[src/rtl/trigger_pulse_shaper_if.sv]
// Bundle of trigger, configuration and status signals for trigger_pulse_shaper.
// The master drives trigger and configuration. The slave (the shaper) drives the
// shaped pulse and the status outputs.
interface trigger_pulse_shaper_if #(
    parameter int CNT_W  = 32,
    parameter int MISS_W = 16
);
    logic              i_trig_in;
    logic              i_arm_en;
    logic [CNT_W-1:0]  i_cfg_width;
    logic [CNT_W-1:0]  i_cfg_holdoff;
    logic [7:0]        i_cfg_burst_count;
    logic [CNT_W-1:0]  i_cfg_burst_gap;
    logic              i_cfg_update;
    logic              i_clr_missed;
    logic              o_pulse_out;
    logic              o_busy;
    logic [MISS_W-1:0] o_missed_count;

    modport master (
        output i_trig_in, i_arm_en, i_cfg_width, i_cfg_holdoff,
               i_cfg_burst_count, i_cfg_burst_gap, i_cfg_update, i_clr_missed,
        input  o_pulse_out, o_busy, o_missed_count
    );

    modport slave (
        input  i_trig_in, i_arm_en, i_cfg_width, i_cfg_holdoff,
               i_cfg_burst_count, i_cfg_burst_gap, i_cfg_update, i_clr_missed,
        output o_pulse_out, o_busy, o_missed_count
    );
endinterface

[src/rtl/trigger_pulse_shaper.sv]
// Trigger pulse shaper. Each accepted trigger produces a pulse of programmable width.
// A dead time (holdoff) follows the last pulse.
// Triggers that arrive while a sequence is running are dropped and counted.
// Configuration is taken from shadow registers, which are loaded by a strobe and
// copied to active registers when a trigger is accepted.
// Optional feature macro: TRIGGER_PULSE_BURST_EN enables multi-pulse bursts
// (GAP state and burst counter). Without it, every trigger yields exactly one pulse.
module trigger_pulse_shaper #(
    parameter int CNT_W  = 32,
    parameter int MISS_W = 16
) (
    input  logic                 clk,
    input  logic                 rst,
    trigger_pulse_shaper_if.slave bus
);
    localparam logic [CNT_W-1:0] CNT_ONE = CNT_W'(1);

    typedef enum logic [1:0] {
        S_IDLE    = 2'd0,
        S_HIGH    = 2'd1,
`ifdef TRIGGER_PULSE_BURST_EN
        S_GAP     = 2'd2,
`endif
        S_HOLDOFF = 2'd3
    } state_t;

    state_t            r_state, w_state_nxt;
    logic [CNT_W-1:0]  r_cnt, w_cnt_nxt;
    logic              r_pulse_out, w_pulse_nxt;
    logic              w_load_act;
    logic [CNT_W-1:0]  r_shd_width, r_shd_holdoff;
    logic [CNT_W-1:0]  r_act_width, r_act_holdoff;
    logic [MISS_W-1:0] r_missed;
    logic              w_miss;

`ifdef TRIGGER_PULSE_BURST_EN
    logic [7:0]        r_shd_burst, r_burst_left, w_burst_nxt;
    logic [CNT_W-1:0]  r_shd_gap, r_act_gap;
`else
    logic              w_unused_cfg;
    assign w_unused_cfg = ^{bus.i_cfg_burst_count, bus.i_cfg_burst_gap};
`endif

    // Shadow registers: load sanitised configuration on the update strobe.
    // Zero values are replaced with 1 here, so every counter load below is at least 0.
    always_ff @(posedge clk) begin
        // NOTE: state is updated with non-blocking assignments, so all flops sample
        // their inputs from the same cycle and do not depend on statement order.
        if (rst) begin
            r_shd_width   <= CNT_ONE;
            r_shd_holdoff <= '0;
`ifdef TRIGGER_PULSE_BURST_EN
            r_shd_burst   <= 8'd1;
            r_shd_gap     <= CNT_ONE;
`endif
        end else if (bus.i_cfg_update) begin
            r_shd_width   <= (bus.i_cfg_width == '0) ? CNT_ONE : bus.i_cfg_width;
            r_shd_holdoff <= bus.i_cfg_holdoff;
`ifdef TRIGGER_PULSE_BURST_EN
            r_shd_burst   <= (bus.i_cfg_burst_count == 8'd0) ? 8'd1 : bus.i_cfg_burst_count;
            r_shd_gap     <= (bus.i_cfg_burst_gap == '0) ? CNT_ONE : bus.i_cfg_burst_gap;
`endif
        end
    end

    // Active registers: freeze the shadow values for the sequence being started.
    always_ff @(posedge clk) begin
        if (rst) begin
            r_act_width   <= CNT_ONE;
            r_act_holdoff <= '0;
`ifdef TRIGGER_PULSE_BURST_EN
            r_act_gap     <= CNT_ONE;
`endif
        end else if (w_load_act) begin
            r_act_width   <= r_shd_width;
            r_act_holdoff <= r_shd_holdoff;
`ifdef TRIGGER_PULSE_BURST_EN
            r_act_gap     <= r_shd_gap;
`endif
        end
    end

    // FSM state, shared phase counter, burst counter and registered pulse output.
    always_ff @(posedge clk) begin
        if (rst) begin
            r_state      <= S_IDLE;
            r_cnt        <= '0;
            r_pulse_out  <= 1'b0;
`ifdef TRIGGER_PULSE_BURST_EN
            r_burst_left <= 8'd0;
`endif
        end else begin
            r_state      <= w_state_nxt;
            r_cnt        <= w_cnt_nxt;
            r_pulse_out  <= w_pulse_nxt;
`ifdef TRIGGER_PULSE_BURST_EN
            r_burst_left <= w_burst_nxt;
`endif
        end
    end

    // Next-state logic. A single counter times the width, gap and holdoff phases
    // down to a terminal value of 0.
    always_comb begin
        // NOTE: every signal gets a default before the case statement, so no path
        // leaves it unassigned and no latch is inferred.
        w_state_nxt = r_state;
        w_cnt_nxt   = r_cnt;
        w_pulse_nxt = 1'b0;
        w_load_act  = 1'b0;
`ifdef TRIGGER_PULSE_BURST_EN
        w_burst_nxt = r_burst_left;
`endif
        case (r_state)
            S_IDLE: begin
                if (bus.i_trig_in && bus.i_arm_en) begin
                    w_load_act  = 1'b1;
                    w_pulse_nxt = 1'b1;
                    w_state_nxt = S_HIGH;
                    w_cnt_nxt   = r_shd_width - CNT_ONE;
`ifdef TRIGGER_PULSE_BURST_EN
                    w_burst_nxt = r_shd_burst - 8'd1;
`endif
                end
            end
            S_HIGH: begin
                if (r_cnt == '0) begin
`ifdef TRIGGER_PULSE_BURST_EN
                    if (r_burst_left != 8'd0) begin
                        w_state_nxt = S_GAP;
                        w_cnt_nxt   = r_act_gap - CNT_ONE;
                    end else
`endif
                    if (r_act_holdoff != '0) begin
                        w_state_nxt = S_HOLDOFF;
                        w_cnt_nxt   = r_act_holdoff - CNT_ONE;
                    end else begin
                        w_state_nxt = S_IDLE;
                    end
                end else begin
                    w_pulse_nxt = 1'b1;
                    w_cnt_nxt   = r_cnt - CNT_ONE;
                end
            end
`ifdef TRIGGER_PULSE_BURST_EN
            S_GAP: begin
                if (r_cnt == '0) begin
                    w_pulse_nxt = 1'b1;
                    w_state_nxt = S_HIGH;
                    w_cnt_nxt   = r_act_width - CNT_ONE;
                    w_burst_nxt = r_burst_left - 8'd1;
                end else begin
                    w_cnt_nxt   = r_cnt - CNT_ONE;
                end
            end
`endif
            S_HOLDOFF: begin
                if (r_cnt == '0) begin
                    w_state_nxt = S_IDLE;
                end else begin
                    w_cnt_nxt   = r_cnt - CNT_ONE;
                end
            end
            default: begin
                w_state_nxt = S_IDLE;
            end
        endcase
    end

    // A trigger outside IDLE is a miss, whatever the state of arm_en.
    assign w_miss = bus.i_trig_in && (r_state != S_IDLE);

    // Missed-trigger counter: saturating. A clear wins over a coincident miss.
    always_ff @(posedge clk) begin
        if (rst) begin
            r_missed <= '0;
        end else if (bus.i_clr_missed) begin
            r_missed <= '0;
        end else if (w_miss && (r_missed != '1)) begin
            r_missed <= r_missed + MISS_W'(1);
        end
    end

    assign bus.o_pulse_out    = r_pulse_out;
    assign bus.o_busy         = (r_state != S_IDLE);
    assign bus.o_missed_count = r_missed;
endmodule

[src/flat_wrapper.sv]
// flat-port wrapper written by rule: the top's interface ports become plain ports
module trigger_pulse_shaper_flat 
#(
    parameter int CNT_W  = 32,
    parameter int MISS_W = 16
)
  (clk, rst, bus_i_trig_in, bus_i_arm_en, bus_i_cfg_width, bus_i_cfg_holdoff, bus_i_cfg_burst_count, bus_i_cfg_burst_gap, bus_i_cfg_update, bus_i_clr_missed, bus_o_pulse_out, bus_o_busy, bus_o_missed_count);
  trigger_pulse_shaper_if #(.CNT_W(CNT_W), .MISS_W(MISS_W)) bus_i ();
  input  logic clk;
  input  logic rst;
  input wire logic [$bits(bus_i.i_trig_in)-1:0] bus_i_trig_in;
  input wire logic [$bits(bus_i.i_arm_en)-1:0] bus_i_arm_en;
  input wire logic [$bits(bus_i.i_cfg_width)-1:0] bus_i_cfg_width;
  input wire logic [$bits(bus_i.i_cfg_holdoff)-1:0] bus_i_cfg_holdoff;
  input wire logic [$bits(bus_i.i_cfg_burst_count)-1:0] bus_i_cfg_burst_count;
  input wire logic [$bits(bus_i.i_cfg_burst_gap)-1:0] bus_i_cfg_burst_gap;
  input wire logic [$bits(bus_i.i_cfg_update)-1:0] bus_i_cfg_update;
  input wire logic [$bits(bus_i.i_clr_missed)-1:0] bus_i_clr_missed;
  output wire logic [$bits(bus_i.o_pulse_out)-1:0] bus_o_pulse_out;
  output wire logic [$bits(bus_i.o_busy)-1:0] bus_o_busy;
  output wire logic [$bits(bus_i.o_missed_count)-1:0] bus_o_missed_count;
  assign bus_i.i_trig_in = bus_i_trig_in;
  assign bus_i.i_arm_en = bus_i_arm_en;
  assign bus_i.i_cfg_width = bus_i_cfg_width;
  assign bus_i.i_cfg_holdoff = bus_i_cfg_holdoff;
  assign bus_i.i_cfg_burst_count = bus_i_cfg_burst_count;
  assign bus_i.i_cfg_burst_gap = bus_i_cfg_burst_gap;
  assign bus_i.i_cfg_update = bus_i_cfg_update;
  assign bus_i.i_clr_missed = bus_i_clr_missed;
  assign bus_o_pulse_out = bus_i.o_pulse_out;
  assign bus_o_busy = bus_i.o_busy;
  assign bus_o_missed_count = bus_i.o_missed_count;
  trigger_pulse_shaper #(.CNT_W(CNT_W), .MISS_W(MISS_W)) u_core (.clk(clk), .rst(rst), .bus(bus_i));
endmodule
[config.mk]
export PLATFORM = ihp-sg13g2
export DESIGN_NAME = trigger_pulse_shaper_flat
export DESIGN_NICKNAME = d
export VERILOG_FILES = /design/src/rtl/trigger_pulse_shaper_if.sv /design/src/rtl/trigger_pulse_shaper.sv /design/src/flat_wrapper.sv
export SDC_FILE = /design/constraint.sdc
export NUM_CORES = 1
export LEC_CHECK = 0
export CAP_MARGIN = 40
export CORE_ASPECT_RATIO = 1.4
export CORE_MARGIN = 22
export CORE_UTILIZATION = 45
export CTS_CLUSTER_SIZE = 7
export DETAILED_ROUTE_END_ITERATION = 8
export DONT_BUFFER_PORTS = 1
export HOLD_SLACK_MARGIN = 0.12
export SLEW_MARGIN = 20
export SYNTH_ARGS = -nofsm -noshare
export SYNTH_HDL_FRONTEND = slang
export SYNTH_SLANG_ARGS = --single-unit
[constraint.sdc]
create_clock -name clk -period 4.2 [get_ports clk]
set_clock_uncertainty 0.15 [all_clocks]
set_input_delay 0.42 -clock clk [delete_from_list [all_inputs] [get_ports clk]]
set_output_delay 0.42 -clock clk [all_outputs]
set_load 0.02 [all_outputs]
==> results of run 1 <==
## cells in the mapped netlist (all sizes together)
master / number
nor4: 40
inv: 15
or3: 12
dfrbpq: 147
nand4: 10
xor2: 27
a221oi: 7
and3: 8
a21oi: 146
a21o: 8
o21ai: 70
buf: 80
and2: 10
nor3: 32
xnor2: 22
nand2b: 76
nand3: 29
and4: 5
nor2b: 16
a22oi: 8
nand2: 164
or2: 13
tiehi: 1
or4: 7
nand3b: 11
mux2: 1
nor2: 58
## worst paths after layout
| kind | from | cells after the start | endpoint | slack [ns] |
|---|---|---|---|---|
| hold / removal | rst | 3 | u_core.r_cnt[21] | 0.07 |
| setup / recovery | u_core.r_act_holdoff[0] | 9 | u_core.r_cnt[24] | 1.76 |
| setup reg to reg | u_core.r_act_holdoff[0] | 9 | u_core.r_cnt[24] | 1.76 |
| hold reg to reg | u_core.r_shd_holdoff[2] | 2 | u_core.r_act_holdoff[2] | 0.14 |
## state kept, by name, indices dropped and copies added, names as in the netlist
name and cells:
u_core.r_cnt 32, u_core.bus.o_missed_count 16, u_core.r_shd_holdoff 32, u_core.r_shd_width 32
u_core.r_act_holdoff 32, u_core.bus.o_pulse_out 1, u_core.r_state 2
## stage by stage
step           worst slack (ns)  total power [mW]
2_1_floorplan              2.49              2.53
3_3_place_gp               1.83              2.61
3_5_place_dp               1.79              2.61
4_1_cts                    1.77              4.37
5_1_grt                    1.61              4.54
6_report                   1.76              4.38
## area by class of cell
class | instances | area share [%]
tie | 147 | 5.15
clock inverter | 13 | 0.342
clock buffer | 49 | 7.26
multi-input combinational | 780 | 35.7
sequential | 147 | 34.8
timing repair buffer | 234 | 16.4
inverter | 15 | 0.421
## per-layer routing
| metal | track usage, % | part of all wire, % |
|---|---|---|
| Metal3 | 12.3 | 40 |
| Metal4 | 0 | 4.2 |
| Metal5 | 0 | 0.043 |
| Metal2 | 25.1 | 56 |
## kinds of logic (layout without fill, tap and decap cells)
kind of cell           count (synthesis)  in the layout  synth area share (%)
flip-flops                           147            147                  46.5
AND/OR/NAND/NOR                      491            491                  28.5
other                                  1            147                0.0469
XOR/XNOR                              49             49                  4.60
multiplexers                           1              1                 0.117
buffers and inverters                 95            311                  5.69
AO/OA/AOI/OAI                        239            239                  14.5
## report_power, final
part / internal, mW / switching, mW
registers: 1.99 / 0.0480
clock network: 1.14 / 0.505
logic: 0.297 / 0.393
total: 3.43 / 0.945
## repair_timing
action	4_1_cts	5_1_grt
setup buffers	0	0
endpoints found under the hold margin	113	0
hold buffers	187	0
## worst max-delay path, stage by stage, from the launching register on
cell	delay, ns
dfrbpq_1	0.25
nor4_2	0.30
nand3_1	0.31
or4_1	0.37
nor3_2	0.15
or2_1	0.18
buf_1	0.18
buf_1	0.20
and3_1	0.16
a21o_1	0.07
==> key figures, run 1 <==
Run status
  – Status: complete, but fails checks
  – Failing checks: fanout limit

Worst setup path
  – WP data arrival: between 2 and 3 ns
  – Startpoint Class: flop
  – Setup CP Type: reg2reg
  – Critical Path RT: 4.31 ns
  – Crit-path max FO: 8
  – Element type at the critical path end: flop

Drt
  – Vias after detailed routing: 8,359
  – DRT Metal2 WL: 19,800 um
  – Post-DRT Antenna Nets: 0
  – Wire length on Metal4: 1490 um
  – WL/cell: 25.5 um
  – Routed length on Metal3: 14,000 um
  – DRC: 0
  – DRT iter0 DRCs: 528
  – DR vias/cell: between 6 and 7
  – First-pass detailed-route iteration total: 4
  – Routed WL: between 30,000 and 40,000 um

CTS
  – CTS Buf Count: 49
  – CTS tree: done
  – Clk root buf: buf_8
  – CTS H-tree lvls: 5
  – Longest Clk Path Bufs: 3
  – Post-cts resize count: 0
  – CTS clk-pin slew, worst paths: around 0.03 ns
  – Worst-skew pair later-pin latency: 0.38 ns
  – Num Clock Sinks: 147

Placement
  – HPWL after DPL: 22,800 um
  – Global placement routability congestion: just under 0.5
  – Port Buffers: 0
  – Area of placed instances: 16,000 um^2
  – Inst Count DP: between 1,000 and 1,500

Floorplan
  – Starting Density: 45.9%
  – Die Wd: 201 um
  – Area of the die: approximately 53,000 um^2
  – Tapcells: 0
  – Core box area: 33,700 um^2
  – Row count: 57
  – Die Ht: 263 um
  – Io pins: 128

Timing
  – Rel. slew slack: between 70% and 80%
  – Minimum clock period: 2.44 ns
  – RSZ-0062 raised after global routing: no
  – TNS Setup: 0 ns
  – Fmax: 409 MHz
  – Worst-margin pin slew: 0.526 ns
  – Max-fanout violation count: 1
  – Period utilization: between 50 and 60%
  – Final-report hold violation count: 0
  – Hold slack: approximately 0.070 ns
  – Final Setup Violations: 0
  – Max Slew Vio Count: 0

Layout
  – Finished Layout Cells: 1,385
  – Most frequent cells in the layout: 187 x dlygate4sd3_1, 163 x nand2_1, 147 x dfrbpq_1, 147 x tiehi, 146 x a21oi_1
  – ANT cells: 0
  – FF/Latch Area: 7200 um^2
  – Multi-input logic area: 7380 um^2
  – Fillcell total: between 1,500 and 2,000
  – Design Area, Final: 20,700 um^2
  – Commonest non-fill, non-tap cell in the layout: dlygate4sd3_1
  – Syn-to-layout area delta: 33.8%
  – Nets: around 1,500
  – Layout Utilization: 61.4%
  – Share of cells above drive strength 1: under 10%

Global routing
  – Via count of the first global-routing pass: 8,106
  – Pin count of the biggest net entering global routing: 129
  – Total grt overflow: 0
  – First-pass GRT wire length: 54,600 um
  – Antenna violations before repair: 0
  – Gr usage total: a little under a tenth

Logic synthesis
  – Sequential-to-total area share from yosys stat: 46.5%
  – YS warnings: 1
  – Yosys reg bits: 147
  – Unique masters post-synth: 36
  – Avg Cell Area, Syn: 15.1 um^2
  – Biggest area consumer among synthesized cells: dfrbpq_1
  – Top post-synthesis cells by area: dfrbpq_1 47%, a21oi_1 8.6%, nand2_1 7.6%, nand2b_1 4.5%, o21ai_1 4.1%
  – Mapped Area: 15,500 um^2
  – Mapped Cells: 1,023
  – Top cell type's share of synthesized area: 46.5%

Power
  – P_leak: 970 nW
  – P per Cell Area: 211 nW/um^2
  – Maximum VDD drop: 0.00544 V

Job
  – Max Cap Viol: 0

Worst hold path
  – Worst hold path class: in2reg
Note: power is estimated with default switching activity, not from simulation.
==> run 2: changes to the inputs <==
--- a/config.mk
+++ b/config.mk
@@ -5,6 +5,7 @@
 export SDC_FILE = /design/constraint.sdc
 export NUM_CORES = 1
 export LEC_CHECK = 0
+export ABC_AREA = 1
 export CAP_MARGIN = 40
 export CORE_ASPECT_RATIO = 1.4
 export CORE_MARGIN = 22
==> constraint.sdc (replaced) <==
create_clock -name clk -period 2.4 [get_ports clk]
set_clock_uncertainty 0.15 [all_clocks]
set_input_delay 0.24 -clock clk [delete_from_list [all_inputs] [get_ports clk]]
set_output_delay 0.24 -clock clk [all_outputs]
set_load 0.02 [all_outputs]
==> run 2 against run 1 <==
  * The flow finishes with violations (fanout limit, setup timing)
  * Via count is 6.8% lower
  * Sequential share of layout area up 2.2 points
  * Clock power rose by 74%
  * Combinational power is 37% higher
  * Global-route usage fell by 0.91 points
  * Area after synthesis fell by 2.2%
  * Cell area down 5.8%
  * Largest power group unchanged
==> key figures, run 2 <==
Run status
  – Status: complete, but fails checks
  – Failing checks: fanout limit, setup timing

Logic synthesis
  – Ys flop type: dfrbpq_1
  – Largest family of logic cells by synthesized area: simple AND/OR/NAND/NOR gates
  – Commonest cells in the netlist: 164 x o21ai_1, 147 x dfrbpq_1, 130 x inv_1
  – Post-synthesis compound-gate area fraction: 18.7% (+4.2 points)
  – Count leader, synth: o21ai_1
  – Avg Cell Area, Syn: 14.4 um^2 (-4.9%)
  – Yosys reg bits: 147 (unchanged)
  – Biggest area consumer among synthesized cells: dfrbpq_1
  – Unique masters post-synth: 32 (-11%)
  – Top post-synthesis cells by area: dfrbpq_1 48%, o21ai_1 9.8%, a21oi_1 7.5%, nand2_1 5.3%, nor2_1 4.8%
  – Mapped Cells: 1,052 (+2.8%)
  – Mux cell area share after synthesis: 0% (-0.12 points)
  – Xor and xnor area share after synthesis: 2.69% (-1.9 points)
  – Mapped Area: 15,100 um^2 (-2.2%)
  – Sequential-to-total area share from yosys stat: 47.6% (+1.0 points)
  – YS warnings: 1 (unchanged)
  – Simple-gate share of the synthesized area: 21.5% (-6.9 points)
  – Top cell type's share of synthesized area: 47.6% (+1.0 points)

Worst setup path
  – Crit-path max FO: 3 (-5)
  – Slowest cell on crit path: dfrbpq_2
  – Setup CP Type: reg2reg
  – Reg2Reg Launch Point: u_core.r_cnt[1]
  – Worst reg-to-reg path cell count: 26 (+17)
  – Startpoint Class: flop
  – CP most frequent cell: buf_1
  – WP data arrival: 2.50 ns (-0.05 ns)
  – Critical Path RT: 2.50 ns (-1.81 ns)
  – Critical Path Start: u_core.r_cnt[1]
  – Reg2reg setup slack: -0.008 ns (-1.76 ns)
  – RR Endpoint: u_core.r_cnt[12]
  – Element type at the critical path end: flop
  – Crit path largest cell delay: 0.19 ns (-0.18 ns)

Floorplan
  – Tapcells: 0 (unchanged)
  – Starting Density: 45.4% (-0.45 points)
  – Io pins: 128 (unchanged)
  – Area of the die: 51,900 um^2 (-1.8%)
  – Row count: 57 (unchanged)
  – Core box area: 33,300 um^2 (-1.2%)
  – Die Wd: 199 um (-0.86%)
  – Die Ht: 261 um (-0.92%)

Global routing
  – Total grt overflow: 0 (unchanged)
  – Pin count of the biggest net entering global routing: 57 (-56%)
  – First-pass GRT wire length: 48,600 um (-11%)
  – Via count of the first global-routing pass: 7,506 (-7.4%)
  – Antenna violations before repair: 0 (unchanged)
  – Gr usage total: 8.11% (-0.91 points)

CTS
  – Num Clock Sinks: 147 (unchanged)
  – CTS Buf Count: 49 (unchanged)
  – Clk root buf: buf_8
  – Worst-skew pair later-pin latency: 0.37 ns (about the same)
  – CTS tree: done
  – CTS clk-pin slew, worst paths: 0.03 ns (about the same)
  – Longest Clk Path Bufs: 3 (unchanged)
  – CTS H-tree lvls: 5 (unchanged)

Drt
  – Routed WL: 32,200 um (-8.9%)
  – Post-DRT Antenna Nets: 0 (unchanged)
  – WL/cell: 22.8 um (-10%)
  – DR vias/cell: 5.53 (-8.4%)
  – First-pass detailed-route iteration total: 4 (unchanged)
  – DRC: 0 (unchanged)
  – DRT iter0 DRCs: 409 (-23%)
  – Vias after detailed routing: 7,792 (-6.8%)

Power
  – Switching share of power: 20.0% (-1.6 points)
  – Logic gate share of total power: 12.7% (-3.1 points)
  – Flop pwr share: 49.0% (+2.3 points)
  – P_leak: 982 nW (+1.3%)
  – Maximum VDD drop: 0.00740 V (+36%)
  – Psw: 1.49 mW (+58%)
  – P per Cell Area: 383 nW/um^2 (+81%)
  – P_int: 5.97 mW (+74%)
  – Clock power share: 38.3% (+0.7 points)

Layout
  – Commonest non-fill, non-tap cell in the layout: o21ai_1
  – ANT cells: 0 (unchanged)
  – Syn-to-layout area delta: 28.9%
  – Multi-input logic area: 6530 um^2 (-12%)
  – Nets: 1,508 (+1.6%)
  – Fillcell total: 1,822 (+7.3%)
  – Share of cells above drive strength 1: 8.73% (+4.4 points)
  – Most frequent cells in the layout: 164 x o21ai_1, 147 x tiehi, 145 x dfrbpq_1
  – FF/Latch Area: 7200 um^2 (about the same)

Job
  – Max Cap Viol: 0 (unchanged)

Placement
  – Global placement routability congestion: 0.516 (+3.7%)
  – Placement-stage worst setup slack: 0.0518 ns (-1.73 ns)
  – HPWL after DPL: 23,500 um (+2.9%)
  – Port Buffers: 0 (unchanged)

Timing
  – Worst-margin pin slew: 0.373 ns (-0.153 ns)
  – Worst setup margin: -0.00803 ns (-1.76 ns)
  – Final-report hold violation count: 0 (unchanged)
  – RSZ-0062 raised after global routing: yes
  – Max Slew Vio Count: 0 (unchanged)
  – Hold slack: 0.136 ns (+0.0664 ns)
  – Minimum clock period: 2.41 ns (-0.0361 ns)
  – Fmax: 415 MHz (+1.5%)
  – Final Setup Violations: 1 (+1)
  – Period utilization: 100% (+42 points)
  – Rel. slew slack: 85.1% (+6.1 points)
  – Max-fanout violation count: 1 (unchanged)

Worst hold path
  – Hold depth: 2 (-1)
  – Worst Min Path Start: u_core.r_shd_holdoff[10]
  – Hold endpoint: u_core.r_act_holdoff[10]
  – Worst hold path class: reg2reg
[run 2: cell count changes in the layout (fill, tap and decap cells not counted), sizes merged, moves of 23 or more]
cell / change
buf: +88
nor4: -27
dlygate4sd3: -117
nand2b: -66
o21ai: +94
nand2: -43
nor2: +49
inv: +117
xor2: -23
[run 2: layer usage]
| metal | routed length (um) | share of wire, % | GRT usage [%] | vias up |
|---|---|---|---|---|
| Metal1 | - | - | - | 4164 |
| Metal2 | 18500 | 57 | 22.1 | 3408 |
| Metal3 | 12200 | 38 | 11.1 | 218 |
| Metal4 | 1440 | 4.5 | 0.465 | 2 |
| Metal5 | 29 | 0.090 | 0 | - |
[run 2: how the worst max path moves through the flow]
stage / slack (ns) / endpoint
after floorplan: 0.30 / u_core.r_cnt[29]
after global placement: 0.12 / u_core.r_cnt[27]
after detailed placement: 0.05 / u_core.r_cnt[27]
after CTS: 0.01 / u_core.r_shd_width[16]
after global routing: -0.20 / u_core.r_cnt[12]
final: -0.008 / u_core.r_cnt[12]
[run 2: repair_timing]
action,CTS,global route
hold buffers,70,0
hold endpoints to repair,96,0
setup buffers,0,40
setup endpoints to repair,0,35
gates resized for setup,0,34
[run 2: final cells by class]
cell class                      instances  share of cell area, %
Timing Repair Buffer                  205                   12.3
Inverter                              132                   3.79
Multi-Input combinational cell        716                   33.5
Clock buffer                           49                   7.71
Clock inverter                         13                  0.363
Tie cell                              147                   5.47
Sequential cell                       147                   36.9
[run 2: through the flow]
| stage | cell area (um^2) | util [%] | cells | TNS (ns) | total power [mW] |
|---|---|---|---|---|---|
| 2_1_floorplan | 16200 | - | 1198 | 0 | 4.30 |
| 5_1_grt | 19500 | 58.6 | 1409 | -4.07 | 7.75 |
| 4_1_cts | 18900 | 56.8 | 1359 | 0 | 7.40 |
| 3_3_place_gp | 16200 | 48.7 | 1227 | 0 | 4.41 |
| 6_report | 19500 | 58.6 | 1409 | -0.00803 | 7.46 |
| 3_5_place_dp | 16200 | 48.7 | 1227 | 0 | 4.43 |
[run 2: cells by family (layout without fill, tap and decap cells)]
group                  count (synthesis)  in the layout
other                                  1            147
buffers and inverters                188            399
XOR/XNOR                              28             28
flip-flops                           147            147
AO/OA/AOI/OAI                        306            306
AND/OR/NAND/NOR                      382            382
[run 2: power groups by stage]
stage          logic [mW]  registers, mW  clock network (mW)
2_1_floorplan       0.649           3.65                   0
3_3_place_gp        0.733           3.68                   0
3_5_place_dp        0.745           3.68                   0
4_1_cts             0.838           3.66                2.90
5_1_grt              1.05           3.67                3.02
6_report            0.944           3.66                2.86
[run 2: critical path: cells and delay by family (launching register included)]
family                 cells  cell delay, ns
buffers and inverters     12            0.84
AND/OR/NAND/NOR           14            1.11
flip-flops                 1            0.19
==> run 3: changes to the inputs <==
--- a/config.mk
+++ b/config.mk
@@ -8,7 +8,6 @@
 export ABC_AREA = 1
 export CAP_MARGIN = 40
 export CORE_ASPECT_RATIO = 1.4
-export CORE_MARGIN = 22
 export CORE_UTILIZATION = 45
 export CTS_CLUSTER_SIZE = 7
 export DETAILED_ROUTE_END_ITERATION = 8
==> run 3 against run 2 <==
  * The flow finishes with violations (fanout limit)
  * Critical path depth decreased by 8
  * Global-route usage increased by 0.76 points
  * Routed wire length decreased by 1.6%
  * Cell area increased by 1.2%
  * Core utilization increased by 0.68 points
  * Combinational power increased by 2.2%
  * Count of clock-buffer cells in the layout unchanged
  * Non-clock buffer count decreased by 2
  * Fmax increased by 1.5%
  * Clock power about the same
  * Register-to-register slack improved by 0.04 ns
==> key figures, run 3 (same netlist as run 2, synthesis figures left out) <==
Run status
  – Status: complete, but fails checks
  – Failing checks: fanout limit

Drt
  – Vias after detailed routing: 7,783 (-0.12%)
  – DRT Metal2 WL: 17,100 um (-7.1%)
  – Routed length on Metal3: 12,600 um (+2.8%)
  – DRC: 0 (unchanged)
  – Wire length on Metal4: 1920 um (+33%)
  – DRT iter0 DRCs: 341 (-17%)
  – WL/cell: 22.5 um (-1.5%)
  – Routed WL: 31,600 um (-1.6%)
  – First-pass detailed-route iteration total: 4 (unchanged)
  – DR vias/cell: 5.53 (about the same)
  – Post-DRT Antenna Nets: 0 (unchanged)
  – Uppermost layer routed: Metal4

Floorplan
  – Io pins: 128 (unchanged)
  – Core box area: 33,300 um^2 (unchanged)
  – Die Wd: 190 um (-4.5%)
  – Starting Density: 45.4% (unchanged)
  – Die Ht: 252 um (-3.4%)
  – Tapcells: 0 (unchanged)
  – Area of the die: 47,900 um^2 (-7.8%)
  – Row count: 57 (unchanged)

CTS
  – CTS Buf Count: 49 (unchanged)
  – CTS clk-pin slew, worst paths: 0.03 ns (about the same)
  – Longest Clk Path Bufs: 3 (unchanged)
  – Worst-skew pair later-pin latency: 0.38 ns (about the same)
  – Num Clock Sinks: 147 (unchanged)
  – Clk root buf: buf_8
  – CTS H-tree lvls: 5 (unchanged)
  – CTS tree: done

Timing
  – Period utilization: 98.9% (-1.5 points)
  – Worst setup margin: 0.0276 ns (+0.0356 ns)
  – RSZ-0062 raised after global routing: yes
  – Minimum clock period: 2.37 ns (-0.0356 ns)
  – Fmax: 422 MHz (+1.5%)
  – Max-fanout violation count: 1 (unchanged)
  – Final Setup Violations: 0 (-1)
  – Max Slew Vio Count: 0 (unchanged)
  – TNS Setup: 0 ns (+0.00803 ns)
  – Final-report hold violation count: 0 (unchanged)
  – Rel. slew slack: 85.7% (+0.61 points)
  – Worst-margin pin slew: 0.358 ns (-0.0153 ns)
  – Hold slack: 0.137 ns (+0.00114 ns)

Power
  – Power Total: 7.49 mW (+0.43%)
  – Switching share of power: 20.1% (+0.12 points)
  – Psw: 1.51 mW (+1.1%)
  – Logic gate share of total power: 12.9% (+0.2 points)
  – P_leak: 979 nW (-0.32%)
  – P_int: 5.99 mW (+0.27%)
  – Maximum VDD drop: 0.0175 V (+140%)
  – Flop pwr share: 48.8% (-0.2 points)
  – Clock power share: 38.3% (about the same)
  – P per Cell Area: 380 nW/um^2 (-0.72%)

Worst setup path
  – CP Cell Sequence: nor2_2 -> nand2_2 -> nor2_2 -> nand2_2 -> nor3_2 -> nand3_1 -> nor3_2 -> nand3_1 -> nor3_2 -> nand3_1 -> buf_4 -> nand2_2 -> nand2_2 -> buf_8 -> buf_16 -> o21ai_1 -> nand3_1 -> nor2b_2
  – Slowest cell on crit path: nor3_2
  – Startpoint Class: flop
  – RR Endpoint: u_core.r_cnt[14]
  – Element type at the critical path end: flop
  – Critical Path RT: 2.50 ns (about the same)
  – Reg2Reg Launch Point: u_core.r_cnt[1]
  – Crit path largest cell delay: 0.21 ns (+0.02 ns)
  – Worst path top cell family by delay: simple AND/OR/NAND/NOR gates
  – Crit path buf inv count: 3 (-9)
  – Setup CP Type: reg2reg
  – WP data arrival: 2.47 ns (-0.03 ns)
  – Worst reg-to-reg path cell count: 18 (-31%)
  – Reg2reg setup slack: 0.03 ns (+0.04 ns)
  – Crit-path max FO: 6 (+3)

Placement
  – Port Buffers: 0 (unchanged)
  – Inst Count DP: 1,236 (+0.73%)
  – HPWL after DPL: 22,900 um (-2.3%)
  – Area of placed instances: 16,400 um^2 (+0.91%)
  – Global placement routability congestion: 0.505 (-2.1%)
  – Placement-stage worst setup slack: 0.0764 ns (+0.0246 ns)

Worst hold path
  – Hold depth: 2 (unchanged)
  – Hold endpoint: u_core.r_act_holdoff[2]
  – Worst hold path class: reg2reg
  – Worst Min Path Start: u_core.r_shd_holdoff[2]

Layout
  – Finished Layout Cells: 1,407 (-0.14%)
  – Fillcell total: 1,791 (-1.7%)
  – FF/Latch Area: 7200 um^2 (about the same)
  – Most frequent cells in the layout: 164 x o21ai_1, 147 x tiehi, 146 x dfrbpq_1
  – Share of cells above drive strength 1: 9.74% (+1.0 points)
  – Multi-input logic area: 6570 um^2 (+0.61%)
  – ANT cells: 0 (unchanged)
  – Syn-to-layout area delta: 30.4%
  – Design Area, Final: 19,700 um^2 (+1.2%)
  – Commonest non-fill, non-tap cell in the layout: o21ai_1
  – Layout Utilization: 59.3% (+0.68 points)
  – Nets: 1,506 (-0.13%)

Global routing
  – First-pass GRT wire length: 48,800 um (+0.28%)
  – Total grt overflow: 0 (unchanged)
  – Antenna violations before repair: 1 (+1)
  – Gr usage total: 8.87% (+0.76 points)
  – Via count of the first global-routing pass: 7,551 (+0.60%)
  – Pin count of the biggest net entering global routing: 61 (+7.0%)

Job
  – Max Cap Viol: 0 (unchanged)
## run 3: tightest hold or removal path: cells and delay by family, from the launching register on
kind            cells  cell delay (ns)
flops               1             0.16
compound gates      1             0.05
buf+inv             1             0.04
## run 3: worst max-delay path by stage
stage	startpoint	end	slack (ns)	depth (start not counted)
2_1_floorplan	u_core.r_cnt[0]	u_core.r_cnt[29]	0.30	19
3_3_place_gp	u_core.r_cnt[1]	u_core.r_cnt[14]	0.1	17
3_5_place_dp	u_core.r_cnt[1]	u_core.r_cnt[14]	0.08	17
4_1_cts	bus_i_cfg_update	u_core.r_shd_holdoff[20]	0.02	7
5_1_grt	u_core.r_cnt[1]	u_core.r_cnt[14]	-0.21	18
6_report	u_core.r_cnt[1]	u_core.r_cnt[14]	0.03	18
## run 3: layout make-up
cell class                 instances  area share, %
inverter                         132           3.86
sequential                       147           36.5
multi-input combinational        716           33.3
clock buffer                      49           7.62
timing repair buffer             203           13.0
tie                              147           5.41
clock inverter                    13          0.359
## run 3: timing repair
action / 4_1_cts / 5_1_grt
resized for setup: 0 / 47
setup buffers: 0 / 27
hold endpoints to repair: 99 / 0
hold buffers: 70 / 0
setup endpoints to repair: 0 / 32
## run 3: power groups by stage
stage / Combinational, mW / Clock, mW / Sequential [mW]
after floorplan: 0.649 / 0 / 3.65
after global placement: 0.765 / 0 / 3.68
after detailed placement: 0.776 / 0 / 3.68
after CTS: 0.868 / 2.90 / 3.66
after global routing: 1.07 / 3.03 / 3.67
final: 0.965 / 2.87 / 3.66
## run 3: layer usage
metal	vias up	track usage (%)
Metal1	4162	-
Metal4	0	0.662
Metal5	-	0
Metal2	3398	23.8
Metal3	223	12.4
